File: config.mk
export PLATFORM = ihp-sg13g2
export DESIGN_NAME = sgd_sequencer_flat
export DESIGN_NICKNAME = d
export VERILOG_FILES = /design/src/rtl/sgd_sequencer_if.sv /design/src/rtl/sgd_sequencer.sv /design/src/flat_wrapper.sv
export SDC_FILE = /design/constraint.sdc
export NUM_CORES = 1
export LEC_CHECK = 0
export BUFFER_PORTS_ARGS = -buffer_cell sg13g2_buf_1
export CORE_MARGIN = 20
export CORE_UTILIZATION = 40
export CTS_CLUSTER_SIZE = 7
export DETAILED_ROUTE_END_ITERATION = 12
export MAX_ROUTING_LAYER = Metal4
export PLACE_DENSITY_LB_ADDON = 0.15
export SLEW_MARGIN = 10
export SYNTH_ARGS = -nofsm -noshare
export SYNTH_HDL_FRONTEND = slang
export SYNTH_SLANG_ARGS = --single-unit
File: constraint.sdc
create_clock -name clk -period 1.6 [get_ports clk]
set_input_delay 0.16 -clock clk [delete_from_list [all_inputs] [get_ports clk]]
set_output_delay 0.16 -clock clk [all_outputs]
set_load 0.1 [all_outputs]
File: src/rtl/sgd_sequencer_if.sv
// Control bundle between the SGD sequencer and the fetch unit / three-stage datapath.
// The sequencer takes the slave side; the fetch/datapath block takes the master side.
interface sgd_sequencer_if #(
  parameter int logNumCycle = 2
);
  logic                   in_valid;
  logic                   in_ready;
  logic                   sel;
  logic                   last_chunk;
  logic                   grad_en;
  logic                   wb_valid;
  logic [logNumCycle-1:0] wb_idx;

  modport master (
    output in_valid,
    input  in_ready, sel, last_chunk, grad_en, wb_valid, wb_idx
  );

  modport slave (
    input  in_valid,
    output in_ready, sel, last_chunk, grad_en, wb_valid, wb_idx
  );
endinterface

File: src/rtl/sgd_sequencer.sv
// Sequencer for the Axiline SGD datapath: counts chunks/samples/epochs, steers the ip
// accumulate select and gradient enable, and tracks the weight write-back through a delay line.
module sgd_sequencer #(
  parameter int NumCycle    = 4,
  parameter int logNumCycle = 2,
  parameter int cntBitwidth = 16
) (
  input  logic                   clk,
  input  logic                   rst,
  input  logic                   start,
  input  logic [cntBitwidth-1:0] num_samples,
  input  logic [cntBitwidth-1:0] num_epochs,
  sgd_sequencer_if.slave         bus,
  output logic                   busy,
  output logic                   done,
  output logic                   err_stall
);

  typedef enum logic [1:0] {IDLE, RUN, DRAIN, DONE} state_e;

  typedef struct packed {
    logic                   valid;
    logic [logNumCycle-1:0] idx;
  } wb_slot_t;

  localparam int                     Depth     = NumCycle + 2;
  localparam logic [logNumCycle-1:0] LastChunk = logNumCycle'(NumCycle - 1);
  localparam logic [cntBitwidth-1:0] One       = cntBitwidth'(1);

  state_e                 state_q, state_d;
  logic [logNumCycle-1:0] chunk_q;
  logic [cntBitwidth-1:0] sample_q, epoch_q;
  logic [cntBitwidth-1:0] cfg_samples_q, cfg_epochs_q;
  logic                   grad_en_q;
  wb_slot_t               wb_line_q [Depth];

  logic beat, sample_end, last_sample, last_epoch, run_end, line_empty;

  assign bus.in_ready = (state_q == RUN);
  assign beat         = bus.in_valid & bus.in_ready;
  assign sample_end   = beat & (chunk_q == LastChunk);
  assign last_sample  = (sample_q == cfg_samples_q - One);
  assign last_epoch   = (epoch_q == cfg_epochs_q - One);
  assign run_end      = sample_end & last_sample & last_epoch;

  assign bus.sel        = beat & (chunk_q != '0);
  assign bus.last_chunk = sample_end;
  assign bus.grad_en    = grad_en_q;
  assign bus.wb_valid   = wb_line_q[Depth-1].valid;
  assign bus.wb_idx     = wb_line_q[Depth-1].idx;
  assign busy           = (state_q == RUN) || (state_q == DRAIN);
  assign done           = (state_q == DONE);

  always_comb begin
    line_empty = 1'b1;
    for (int i = 0; i < Depth; i++) begin
      if (wb_line_q[i].valid) line_empty = 1'b0;
    end
  end

  // NOTE: state_d is defaulted before the case so no branch can leave it unassigned (no latch).
  always_comb begin
    state_d = state_q;
    unique case (state_q)
      IDLE:    if (start)      state_d = RUN;
      RUN:     if (run_end)    state_d = DRAIN;
      DRAIN:   if (line_empty) state_d = DONE;
      DONE:                    state_d = IDLE;
      default:                 state_d = IDLE;
    endcase
  end

  // NOTE: all registered state uses non-blocking assignments so every flop samples pre-edge values.
  always_ff @(posedge clk or negedge rst) begin
    if (!rst) state_q <= IDLE;
    else      state_q <= state_d;
  end

  always_ff @(posedge clk or negedge rst) begin
    if (!rst) begin
      chunk_q       <= '0;
      sample_q      <= '0;
      epoch_q       <= '0;
      cfg_samples_q <= One;
      cfg_epochs_q  <= One;
      err_stall     <= 1'b0;
    end else if (state_q == IDLE) begin
      if (start) begin
        cfg_samples_q <= (num_samples == '0) ? One : num_samples;
        cfg_epochs_q  <= (num_epochs == '0) ? One : num_epochs;
        chunk_q       <= '0;
        sample_q      <= '0;
        epoch_q       <= '0;
        err_stall     <= 1'b0;
      end
    end else if (state_q == RUN) begin
      if (beat) begin
        if (chunk_q == LastChunk) begin
          chunk_q <= '0;
          if (last_sample) begin
            sample_q <= '0;
            epoch_q  <= last_epoch ? '0 : epoch_q + One;
          end else begin
            sample_q <= sample_q + One;
          end
        end else begin
          chunk_q <= chunk_q + 1'b1;
        end
      end else if (chunk_q != '0) begin
        // A mid-sample gap breaks the ip pipe alignment; flag it and hold position.
        err_stall <= 1'b1;
      end
    end
  end

  // NOTE: the delay line is reset, unlike a data RAM, because its valid bits drive wb_valid directly.
  always_ff @(posedge clk or negedge rst) begin
    if (!rst) begin
      grad_en_q <= 1'b0;
      for (int i = 0; i < Depth; i++) wb_line_q[i] <= '0;
    end else begin
      grad_en_q    <= sample_end;
      wb_line_q[0] <= '{valid: beat, idx: beat ? chunk_q : '0};
      for (int i = 1; i < Depth; i++) wb_line_q[i] <= wb_line_q[i-1];
    end
  end

endmodule

File: src/flat_wrapper.sv
// flat-port wrapper written by rule: the top's interface ports become plain ports
module sgd_sequencer_flat 
#(
  parameter int NumCycle    = 4,
  parameter int logNumCycle = 2,
  parameter int cntBitwidth = 16
)
  (clk, rst, start, num_samples, num_epochs, busy, done, err_stall, bus_in_valid, bus_in_ready, bus_sel, bus_last_chunk, bus_grad_en, bus_wb_valid, bus_wb_idx);
  sgd_sequencer_if #(.logNumCycle(logNumCycle)) bus_i ();
  input  logic clk;
  input  logic rst;
  input  logic start;
  input  logic [cntBitwidth-1:0] num_samples;
  input  logic [cntBitwidth-1:0] num_epochs;
  output logic busy;
  output logic done;
  output logic err_stall;
  input wire logic [$bits(bus_i.in_valid)-1:0] bus_in_valid;
  output wire logic [$bits(bus_i.in_ready)-1:0] bus_in_ready;
  output wire logic [$bits(bus_i.sel)-1:0] bus_sel;
  output wire logic [$bits(bus_i.last_chunk)-1:0] bus_last_chunk;
  output wire logic [$bits(bus_i.grad_en)-1:0] bus_grad_en;
  output wire logic [$bits(bus_i.wb_valid)-1:0] bus_wb_valid;
  output wire logic [$bits(bus_i.wb_idx)-1:0] bus_wb_idx;
  assign bus_i.in_valid = bus_in_valid;
  assign bus_in_ready = bus_i.in_ready;
  assign bus_sel = bus_i.sel;
  assign bus_last_chunk = bus_i.last_chunk;
  assign bus_grad_en = bus_i.grad_en;
  assign bus_wb_valid = bus_i.wb_valid;
  assign bus_wb_idx = bus_i.wb_idx;
  sgd_sequencer #(.NumCycle(NumCycle), .logNumCycle(logNumCycle), .cntBitwidth(cntBitwidth)) u_core (.clk(clk), .rst(rst), .start(start), .num_samples(num_samples), .num_epochs(num_epochs), .bus(bus_i), .busy(busy), .done(done), .err_stall(err_stall));
endmodule
==> impl_metrics.toml, run 1 <==
[outcome]
outcome = "finished, violations left"
violations = "fanout limit, setup timing"

[timing]
setup_viol = 15
finalCriticalPeriod_ns = 1.620
setup-tns-final_ns = -0.07542
hold_viol = 0
fin_crit_sh_pct = 101.3
holdWs_ns = 0.03365
finalClockSkew_ns = 0.004328
timing.fmax_mhz = 617.1
relSlewSlack_pct = 83.16
drv_fanout = 1
report.final.slew_viol_count = 0
rsz0062_at_grt = "yes"
setup_ws_ns = -0.02042
worst_pin_slew_ns = 0.4224

[clock_tree]
clk_pin_slew_ns = 0.03
cts_hold_buf = 0
cts.path.max_buffers = 2
cts.sinks = 88
numCtsBuffers = 17
cts_tree = "done"
cts-root-buf = "buf_8"
cts_max_level = 4
clk_latency_ns = 0.30

[final_layout]
nNetsFinal = 705
final_cell_mix = "buf_1, dfrbpq_1, nand3_1, nor2_1"
syn2layout_area_growth_pct = 18.89
n_antenna_cell = 0
nFillCells = 1318
final_util_pct = 48.73
mostFrequentLayoutCell = "buf_1"
drive_gt1_share_pct = 11.41
final_cells = 675
final_area_um2 = 10830

[floorplan]
start_util_pct = 40.98
die_area_um2 = 36440
num_tap_cells = 0
ioPinCount = 46
die_w_um = 190.9
placementRows = 39
floorplan.die.height_um = 190.9
core_area_um2 = 22220

[hold_path]
holdPathEnd = "u_core.cfg_samples_q[8]$_DFFE_PN0P_"
hold-path-cell-count = 3
hold_path.class = "input port to flip-flop"
min_from = "num_samples[8]"

[route]
via_per_inst = 6.120
vias = 4131
drc_errors = 0
drt_iter0_markers = 194
detail_route.wl_per_cell_um = 25.09
ant_nets = 0
first_pass_iters = 4
drt-total-wl_mm = 16.94

[synthesis]
synth-seq-area-share_pct = 47.34
ys_ff_latch = 88
mappedNetlistArea_um2 = 9106
synth.avg_cell_area_um2 = 16.83
yosys.area_share.simple_pct = 26.60
ys_warn_count = 1
synth.area.mux_share_pct = 6.994
ys_types = 36
synth_comb_area_leader = "simple AND/OR/NAND/NOR gates"
syn_nets = 577
synth_xor_area_share_pct = 7.173
synth_ff_type = "dfrbpq_1"
synth_compound_area_share_pct = 4.798
synth_cells = 541

[power_and_ir_drop]
powerDensity_nw_per_um2 = 717.6
p_leak_nw = 775.6
power_mw = 7.770
ir_worst_vdd_mv = 5.743

[placed_design]
place_area_um2 = 9785
port_buffers = 45
gp_congestion = 0.6397
pre_cts_ws_ns = -0.1361
dpl.hpwl_mm = 13.22
placed_cells = 638

[global_route]
antenna_found_initial = 0
grt_overflow_total = 0
grtUsageTotal_pct = 9.023
grt_pass1_wl_mm = 26.98
first_global_vias = 4243
grt_max_degree = 17

[critical_path]
rr_startpoint = "u_core.cfg_epochs_q[3]$_DFFE_PN0P_"
endpoint_kind = "flip-flop"
crit-reg2reg-capture = "u_core.state_q[0]$_DFFE_PN0P_"
worstRegToRegCells = 11
startpoint_type = "flip-flop"
required_ns = 1.78
critPathKind = "flip-flop to flip-flop"
critical_path_peak_fanout = 6
reg2reg_slack_ns = -0.02
worst_ep_arrival_time_ns = 1.80

[run]
cap_violations = 0
## how the worst max path moves through the flow
stage          slack [ns]  cells after the start                             end                            startpoint
2_1_floorplan       -0.37                     11   u_core.epoch_q[1]$_DFFE_PN0P_         u_core.state_q[0]$_DFFE_PN0P_
3_3_place_gp        -0.09                      9  u_core.epoch_q[11]$_DFFE_PN0P_  u_core.cfg_samples_q[10]$_DFFE_PN0P_
3_5_place_dp        -0.14                     11  u_core.epoch_q[13]$_DFFE_PN0P_   u_core.cfg_samples_q[0]$_DFFE_PN1P_
4_1_cts             -0.03                     11   u_core.epoch_q[1]$_DFFE_PN0P_   u_core.cfg_samples_q[7]$_DFFE_PN0P_
5_1_grt             -0.11                     10  u_core.epoch_q[15]$_DFFE_PN0P_   u_core.cfg_samples_q[7]$_DFFE_PN0P_
6_report            -0.02                     11   u_core.state_q[0]$_DFFE_PN0P_    u_core.cfg_epochs_q[3]$_DFFE_PN0P_
## registers in the layout (all words and copies together) (netlist names)
register	count
u_core.state_q	2
u_core.bus.wb_idx	2
u_core.epoch_q	16
u_core.chunk_q	2
u_core.bus.wb_valid	1
u_core.bus.grad_en	1
u_core.wb_line_q	15
u_core.cfg_epochs_q	16
u_core.cfg_samples_q	16
u_core.sample_q	16
u_core.err_stall	1
## logic make-up after synthesis
| group | Yosys count |
|---|---|
| and+or+nand+nor | 259 |
| DFF | 88 |
| buffers and inverters | 70 |
| xor gates and xnor gates | 45 |
| AOI/OAI and AO/OA | 44 |
| muxes | 35 |
## what timing repair did
item	CTS	global route
endpoints found under the setup margin	34	50
resized for setup	12	16
pin swaps	10	20
endpoints found under the hold margin	0	0
setup buffers	3	9
## power by group
group | internal [mW] | switching (mW)
clock network | 1.51 | 0.699
registers | 3.62 | 0.240
logic | 0.783 | 0.919
total | 5.91 | 1.86
## synthesized netlist by cell type (all sizes together) (14+ instances only)
cell	count	area share (%)
mux2	35	7.0
inv	21	1.4
nor2	54	4.3
o21ai	19	1.9
nand4	34	4.1
xnor2	27	4.3
xor2	18	2.9
nor4	20	2.7
dfrbpq	88	47
nor3	14	1.4
nand2	23	1.9
buf	49	5.7
nand3	54	5.4
## cell type report
cell class / count / area [µm²] / area share, %
timing repair buffer: 158 / 1348 / 12.45
inverter: 21 / 127.0 / 1.173
clock inverter: 8 / 43.55 / 0.4022
clock buffer: 17 / 749.3 / 6.921
sequential: 88 / 4318 / 39.89
multi-input combinational: 383 / 4240 / 39.17
## worst max-delay path, cell delays in order (launching register included)
cell	delay [ns]
dfrbpq_2	0.18
or2_2	0.16
buf_8	0.09
or3_1	0.20
nor4_2	0.16
a21oi_2	0.09
nor4_2	0.18
buf_1	0.11
nand2_2	0.07
buf_4	0.10
o21ai_1	0.09
nand3_1	0.07
## routing by layer
layer	GRT usage (%)	vias up	wire [µm]
Metal1	-	2212	-
Metal2	16.64	1850	9210
Metal3	9.980	69	7380
Metal4	0.1607	0	345
Metal5	-	-	0
Note: power is estimated with default switching activity, not from simulation.
==> inputs of run 2 (changes only) <==
==> constraint.sdc (replaced) <==
create_clock -name clk -period 1.6 [get_ports clk]
set_input_delay 0.08 -clock clk [delete_from_list [all_inputs] [get_ports clk]]
set_output_delay 0.08 -clock clk [all_outputs]
set_load 0.1 [all_outputs]
==> impl_metrics.toml, run 2 (same netlist as run 1, synthesis figures left out) <==
[clock_tree]
cts_tree = "done"
cts_max_level = 4
clk_pin_slew_ns = 0.03
cts.path.max_buffers = 2
cts.sinks = 88
cts-root-buf = "buf_8"
numCtsBuffers = 17
clk_latency_ns = 0.30

[route]
drt_iter0_markers = 243
drc_errors = 0
metal3WireLength_mm = 7.378
first_pass_iters = 4
detail_route.wl_per_cell_um = 24.04
via_per_inst = 6.102
ant_nets = 0
wl_metal4_um = 333
vias = 4253
wl_metal2_mm = 9.047
drt-total-wl_mm = 16.76

[global_route]
grt_max_degree = 17
grt_pass1_wl_mm = 26.77
grt_overflow_total = 0
use_metal4_pct = 0
first_global_vias = 4286
grt-busiest-layer = "Metal2"
gr-usage-metal2_pct = 16.38
grtUsageTotal_pct = 8.862
use_metal3_pct = 9.895
antenna_found_initial = 0

[final_layout]
final_cells = 697
syn2layout_area_growth_pct = 23.13
nNetsFinal = 727
drive_gt1_share_pct = 9.756
final_cell_mix = "buf_1, dfrbpq_1, nand3_1, nor2_1"
n_antenna_cell = 0
nFillCells = 1245
mostFrequentLayoutCell = "buf_1"

[critical_path]
critPathKind = "flip-flop to flip-flop"
worst_path_max_delay_cell = "a21o_2"
cp_num_buf_inv = 3
worst_ep_arrival_time_ns = 1.84
startpoint_type = "flip-flop"
worstRegToRegCells = 11
critical_path_peak_fanout = 8
required_ns = 1.77
crit_family = "simple AND/OR/NAND/NOR gates"
endpoint_kind = "flip-flop"
worstPathCellList = "buf_2 > nor2b_1 > a22oi_1 > o21ai_1 > nand4_1 > buf_2 > nor4_2 > a21o_2 > buf_8 > nand4_1 > nand3_1"
critical-path-max-stage-delay_ns = 0.21
cp.depth = 11

[timing]
report.final.slew_viol_count = 0
relSlewSlack_pct = 82.96
hold_viol = 0
fin_crit_sh_pct = 104.3
worst_pin_slew_ns = 0.4273
holdWs_ns = 0.06532
finalCriticalPeriod_ns = 1.669
drv_fanout = 1
rsz0062_at_grt = "yes"
setup_ws_ns = -0.06894
setup-tns-final_ns = -1.157
setup_viol = 31
finalClockSkew_ns = 0.006981
timing.fmax_mhz = 599.2

[floorplan]
start_util_pct = 40.98
placementRows = 39
floorplan.die.height_um = 190.9
die_area_um2 = 36440
ioPinCount = 46
num_tap_cells = 0
core_area_um2 = 22220
die_w_um = 190.9

[hold_path]
hold-path-cell-count = 3
hold_path.class = "input port to flip-flop"

[power_and_ir_drop]
p_leak_nw = 767.6
powerDensity_nw_per_um2 = 689.6
ir_worst_vdd_mv = 6.238

[outcome]
outcome = "finished, violations left"
violations = "fanout limit, setup timing"

[placed_design]
dpl.hpwl_mm = 12.84
gp_congestion = 0.6385
placed_cells = 635
port_buffers = 45

[run]
cap_violations = 0
## run 2: worst min-delay path: stages
cell and delay [ns]:
buf_1 0.10, inv_1 0.06, nor3_1 0.08
## run 2: layout make-up
class	count	area, µm²	share of cell area [%]
clock buffers	17	749.3	6.683
clock inverters	8	43.55	0.3883
inverters	21	127.0	1.133
multi-input cells	383	4202	37.48
flip-flops and latches	88	4315	38.48
repair buffers	180	1776	15.84
## run 2: per-stage QoR
step	util (%)	power [mW]	worst slack, ns	area (µm²)
2_1_floorplan	-	5.064	-0.3734	9174
3_3_place_gp	43.91	5.426	-0.1153	9756
3_5_place_dp	43.91	5.468	-0.1450	9756
4_1_cts	50.31	7.776	-0.02257	11180
5_1_grt	50.47	8.088	-0.1961	11210
6_report	50.47	7.732	-0.06894	11210
## run 2: final timing paths
kind	start	end	slack, ns
hold / removal	bus_in_valid	u_core.wb_line_q[17]$_DFF_PN0_	0.07
min in group asynchronous	rst	u_core.cfg_epochs_q[6]$_DFFE_PN0P_	0.11
hold reg to reg	u_core.wb_line_q[9]$_DFF_PN0_	u_core.wb_line_q[6]$_DFF_PN0_	0.19
setup / recovery	u_core.cfg_samples_q[1]$_DFFE_PN0P_	u_core.epoch_q[13]$_DFFE_PN0P_	-0.07
max in group asynchronous	rst	u_core.cfg_samples_q[13]$_DFFE_PN0P_	1.04
setup reg to reg	u_core.cfg_samples_q[1]$_DFFE_PN0P_	u_core.epoch_q[13]$_DFFE_PN0P_	-0.07
## run 2: metal layers
layer	share of wire [%]	vias up
Metal5	0	-
Metal3	44	82
Metal2	54	1914
Metal1	-	2257
Metal4	2.0	0
## run 2: where the power goes
| group | switching (mW) | internal [mW] |
|---|---|---|
| sequential | 0.237 | 3.61 |
| combinational | 0.887 | 0.791 |
| clock | 0.693 | 1.51 |
| total | 1.82 | 5.91 |
## run 2: repair_timing
item                                    in CTS  in global routing
endpoints found under the hold margin       32                  0
setup buffers                                4                  1
endpoints found under the setup margin      34                 35
pin swaps                                    9                  9
hold buffers                                32                  0
resized for setup                           14                  3
==> inputs of run 3 (changes only) <==
--- a/config.mk
+++ b/config.mk
@@ -6,8 +6,10 @@
 export NUM_CORES = 1
 export LEC_CHECK = 0
 export BUFFER_PORTS_ARGS = -buffer_cell sg13g2_buf_1
+export CELL_PAD_IN_SITES_DETAIL_PLACEMENT = 0
+export CELL_PAD_IN_SITES_GLOBAL_PLACEMENT = 2
 export CORE_MARGIN = 20
-export CORE_UTILIZATION = 40
+export CORE_UTILIZATION = 37
 export CTS_CLUSTER_SIZE = 7
 export DETAILED_ROUTE_END_ITERATION = 12
 export MAX_ROUTING_LAYER = Metal4
==> impl_metrics.toml, run 3 (same netlist as run 1, synthesis figures left out) <==
[outcome]
outcome = "finished, violations left"
violations = "fanout limit, setup timing"

[power_and_ir_drop]
p_leak_nw = 843.8
ir_worst_vdd_mv = 8.699
powerDensity_nw_per_um2 = 687.0
power_mw = 7.810

[floorplan]
placementRows = 40
ioPinCount = 46
die_w_um = 196.9
core_area_um2 = 23660
start_util_pct = 38.49
die_area_um2 = 38760
floorplan.die.height_um = 196.9
num_tap_cells = 0

[placed_design]
dpl.hpwl_mm = 14.38
pre_cts_ws_ns = -0.1606
place_area_um2 = 9763
gp_congestion = 0.6120
placed_cells = 643
port_buffers = 45

[route]
drt_iter0_markers = 149
vias = 4255
via_per_inst = 6.061
ant_nets = 0
drc_errors = 0
wl_metal4_um = 328
drt-total-wl_mm = 18.75
detail_route.wl_per_cell_um = 26.71
wl_metal2_mm = 9.682
metal3WireLength_mm = 8.738
first_pass_iters = 4

[global_route]
antenna_found_initial = 0
first_global_vias = 4512
grt_overflow_total = 0
grt_max_degree = 17
grtUsageTotal_pct = 9.330
grt_pass1_wl_mm = 29.73

[final_layout]
syn2layout_area_growth_pct = 24.85
nFillCells = 1384
mostFrequentLayoutCell = "buf_1"
final_cells = 702
multi_input_area_um2 = 4295
regArea_um2 = 4316
nNetsFinal = 732
final_area_um2 = 11370
final_cell_mix = "buf_1, dfrbpq_1, nand3_1, nor2_1"
n_antenna_cell = 0
final_util_pct = 48.05
drive_gt1_share_pct = 12.68

[clock_tree]
clk_latency_ns = 0.30
cts.sinks = 88
numCtsBuffers = 17
cts-root-buf = "buf_8"
clk_pin_slew_ns = 0.03
cts.path.max_buffers = 2
cts_max_level = 4
cts_tree = "done"

[critical_path]
cp_num_buf_inv = 1
cp.depth = 9
path_common_cell = "nor4_2"
critPathKind = "flip-flop to flip-flop"
critical_path_peak_fanout = 7
startpoint = "u_core.cfg_samples_q[7]$_DFFE_PN0P_"
crit_family = "simple AND/OR/NAND/NOR gates"
required_ns = 1.77
rr_startpoint = "u_core.cfg_samples_q[7]$_DFFE_PN0P_"
endpoint_kind = "flip-flop"
worst_path_max_delay_cell = "a21o_2"
crit-reg2reg-capture = "u_core.epoch_q[1]$_DFFE_PN0P_"
critical-path-max-stage-delay_ns = 0.23
reg2reg_slack_ns = -0.03
worstRegToRegCells = 9
worstSetupEndpoint = "u_core.epoch_q[1]$_DFFE_PN0P_"
worstPathCellList = "nor4_2 > and4_1 > mux2_1 > or2_1 > nor4_2 > a21o_2 > buf_8 > nand4_1 > o21ai_1"
startpoint_type = "flip-flop"
worst_ep_arrival_time_ns = 1.80

[timing]
setup_ws_ns = -0.02746
relSlewSlack_pct = 82.84
hold_viol = 0
drv_fanout = 1
fin_crit_sh_pct = 101.7
finalClockSkew_ns = 0.005598
rsz0062_at_grt = "yes"
finalCriticalPeriod_ns = 1.627
worst_pin_slew_ns = 0.4304
timing.fmax_mhz = 614.5
setup_viol = 10
report.final.slew_viol_count = 0

[hold_path]
hold_path.class = "input port to flip-flop"

[run]
cap_violations = 0
run 3: cell types whose count changed in the layout (fill, tap and decap cells not counted), sizes merged:
cell	delta
dlygate4sd3	-4
buf	+9
run 3: how the worst min path moves through the flow:
stage	slack [ns]	from	depth (start not counted)	end
2_1_floorplan	0.18	rst	0	u_core.bus.grad_en$_DFF_PN0_
3_3_place_gp	0.19	u_core.wb_line_q[13]$_DFF_PN0_	0	u_core.wb_line_q[10]$_DFF_PN0_
3_5_place_dp	0.18	u_core.wb_line_q[16]$_DFF_PN0_	0	u_core.wb_line_q[13]$_DFF_PN0_
4_1_cts	0.01	num_epochs[15]	2	u_core.cfg_epochs_q[15]$_DFFE_PN0P_
5_1_grt	0.006	num_epochs[15]	2	u_core.cfg_epochs_q[15]$_DFFE_PN0P_
6_report	0.01	num_epochs[12]	2	u_core.cfg_epochs_q[12]$_DFFE_PN0P_
run 3: what timing repair did:
item	in CTS	in global routing
gates resized for setup	35	13
setup buffers	5	1
setup endpoints to repair	34	34
hold buffers	28	0
hold endpoints to repair	28	0
pin swaps	29	10
run 3: per-layer routing:
layer   global-route usage, %  vias to the layer above  part of all wire, %
Metal1                      -                     2266                    -
Metal5                      -                        -                    0
Metal3                  11.33                       51                   47
Metal2                  16.08                     1938                   52
Metal4                      0                        0                  1.7
run 3: layout make-up:
type	count	share of cell area (%)
inverters	21	1.117
repair buffers	185	16.17
clock inverters	8	0.3830
flip-flops and latches	88	37.97
multi-input cells	383	37.78
clock buffers	17	6.591
run 3: per-stage QoR:
step	hold WS, ns	setup TNS [ns]
after global placement	0.1851	-3.015
after global routing	0.005509	-5.004
after floorplan	0.1756	-10.97
final	0.01147	-0.1744
after detailed placement	0.1842	-4.050
after CTS	0.01017	-1.260
run 3: power by group:
part | total, mW | internal (mW) | switching, mW
combinational | 1.73 | 0.812 | 0.922
sequential | 3.86 | 3.62 | 0.245
clock | 2.22 | 1.51 | 0.703
total | 7.81 | 5.94 | 1.87
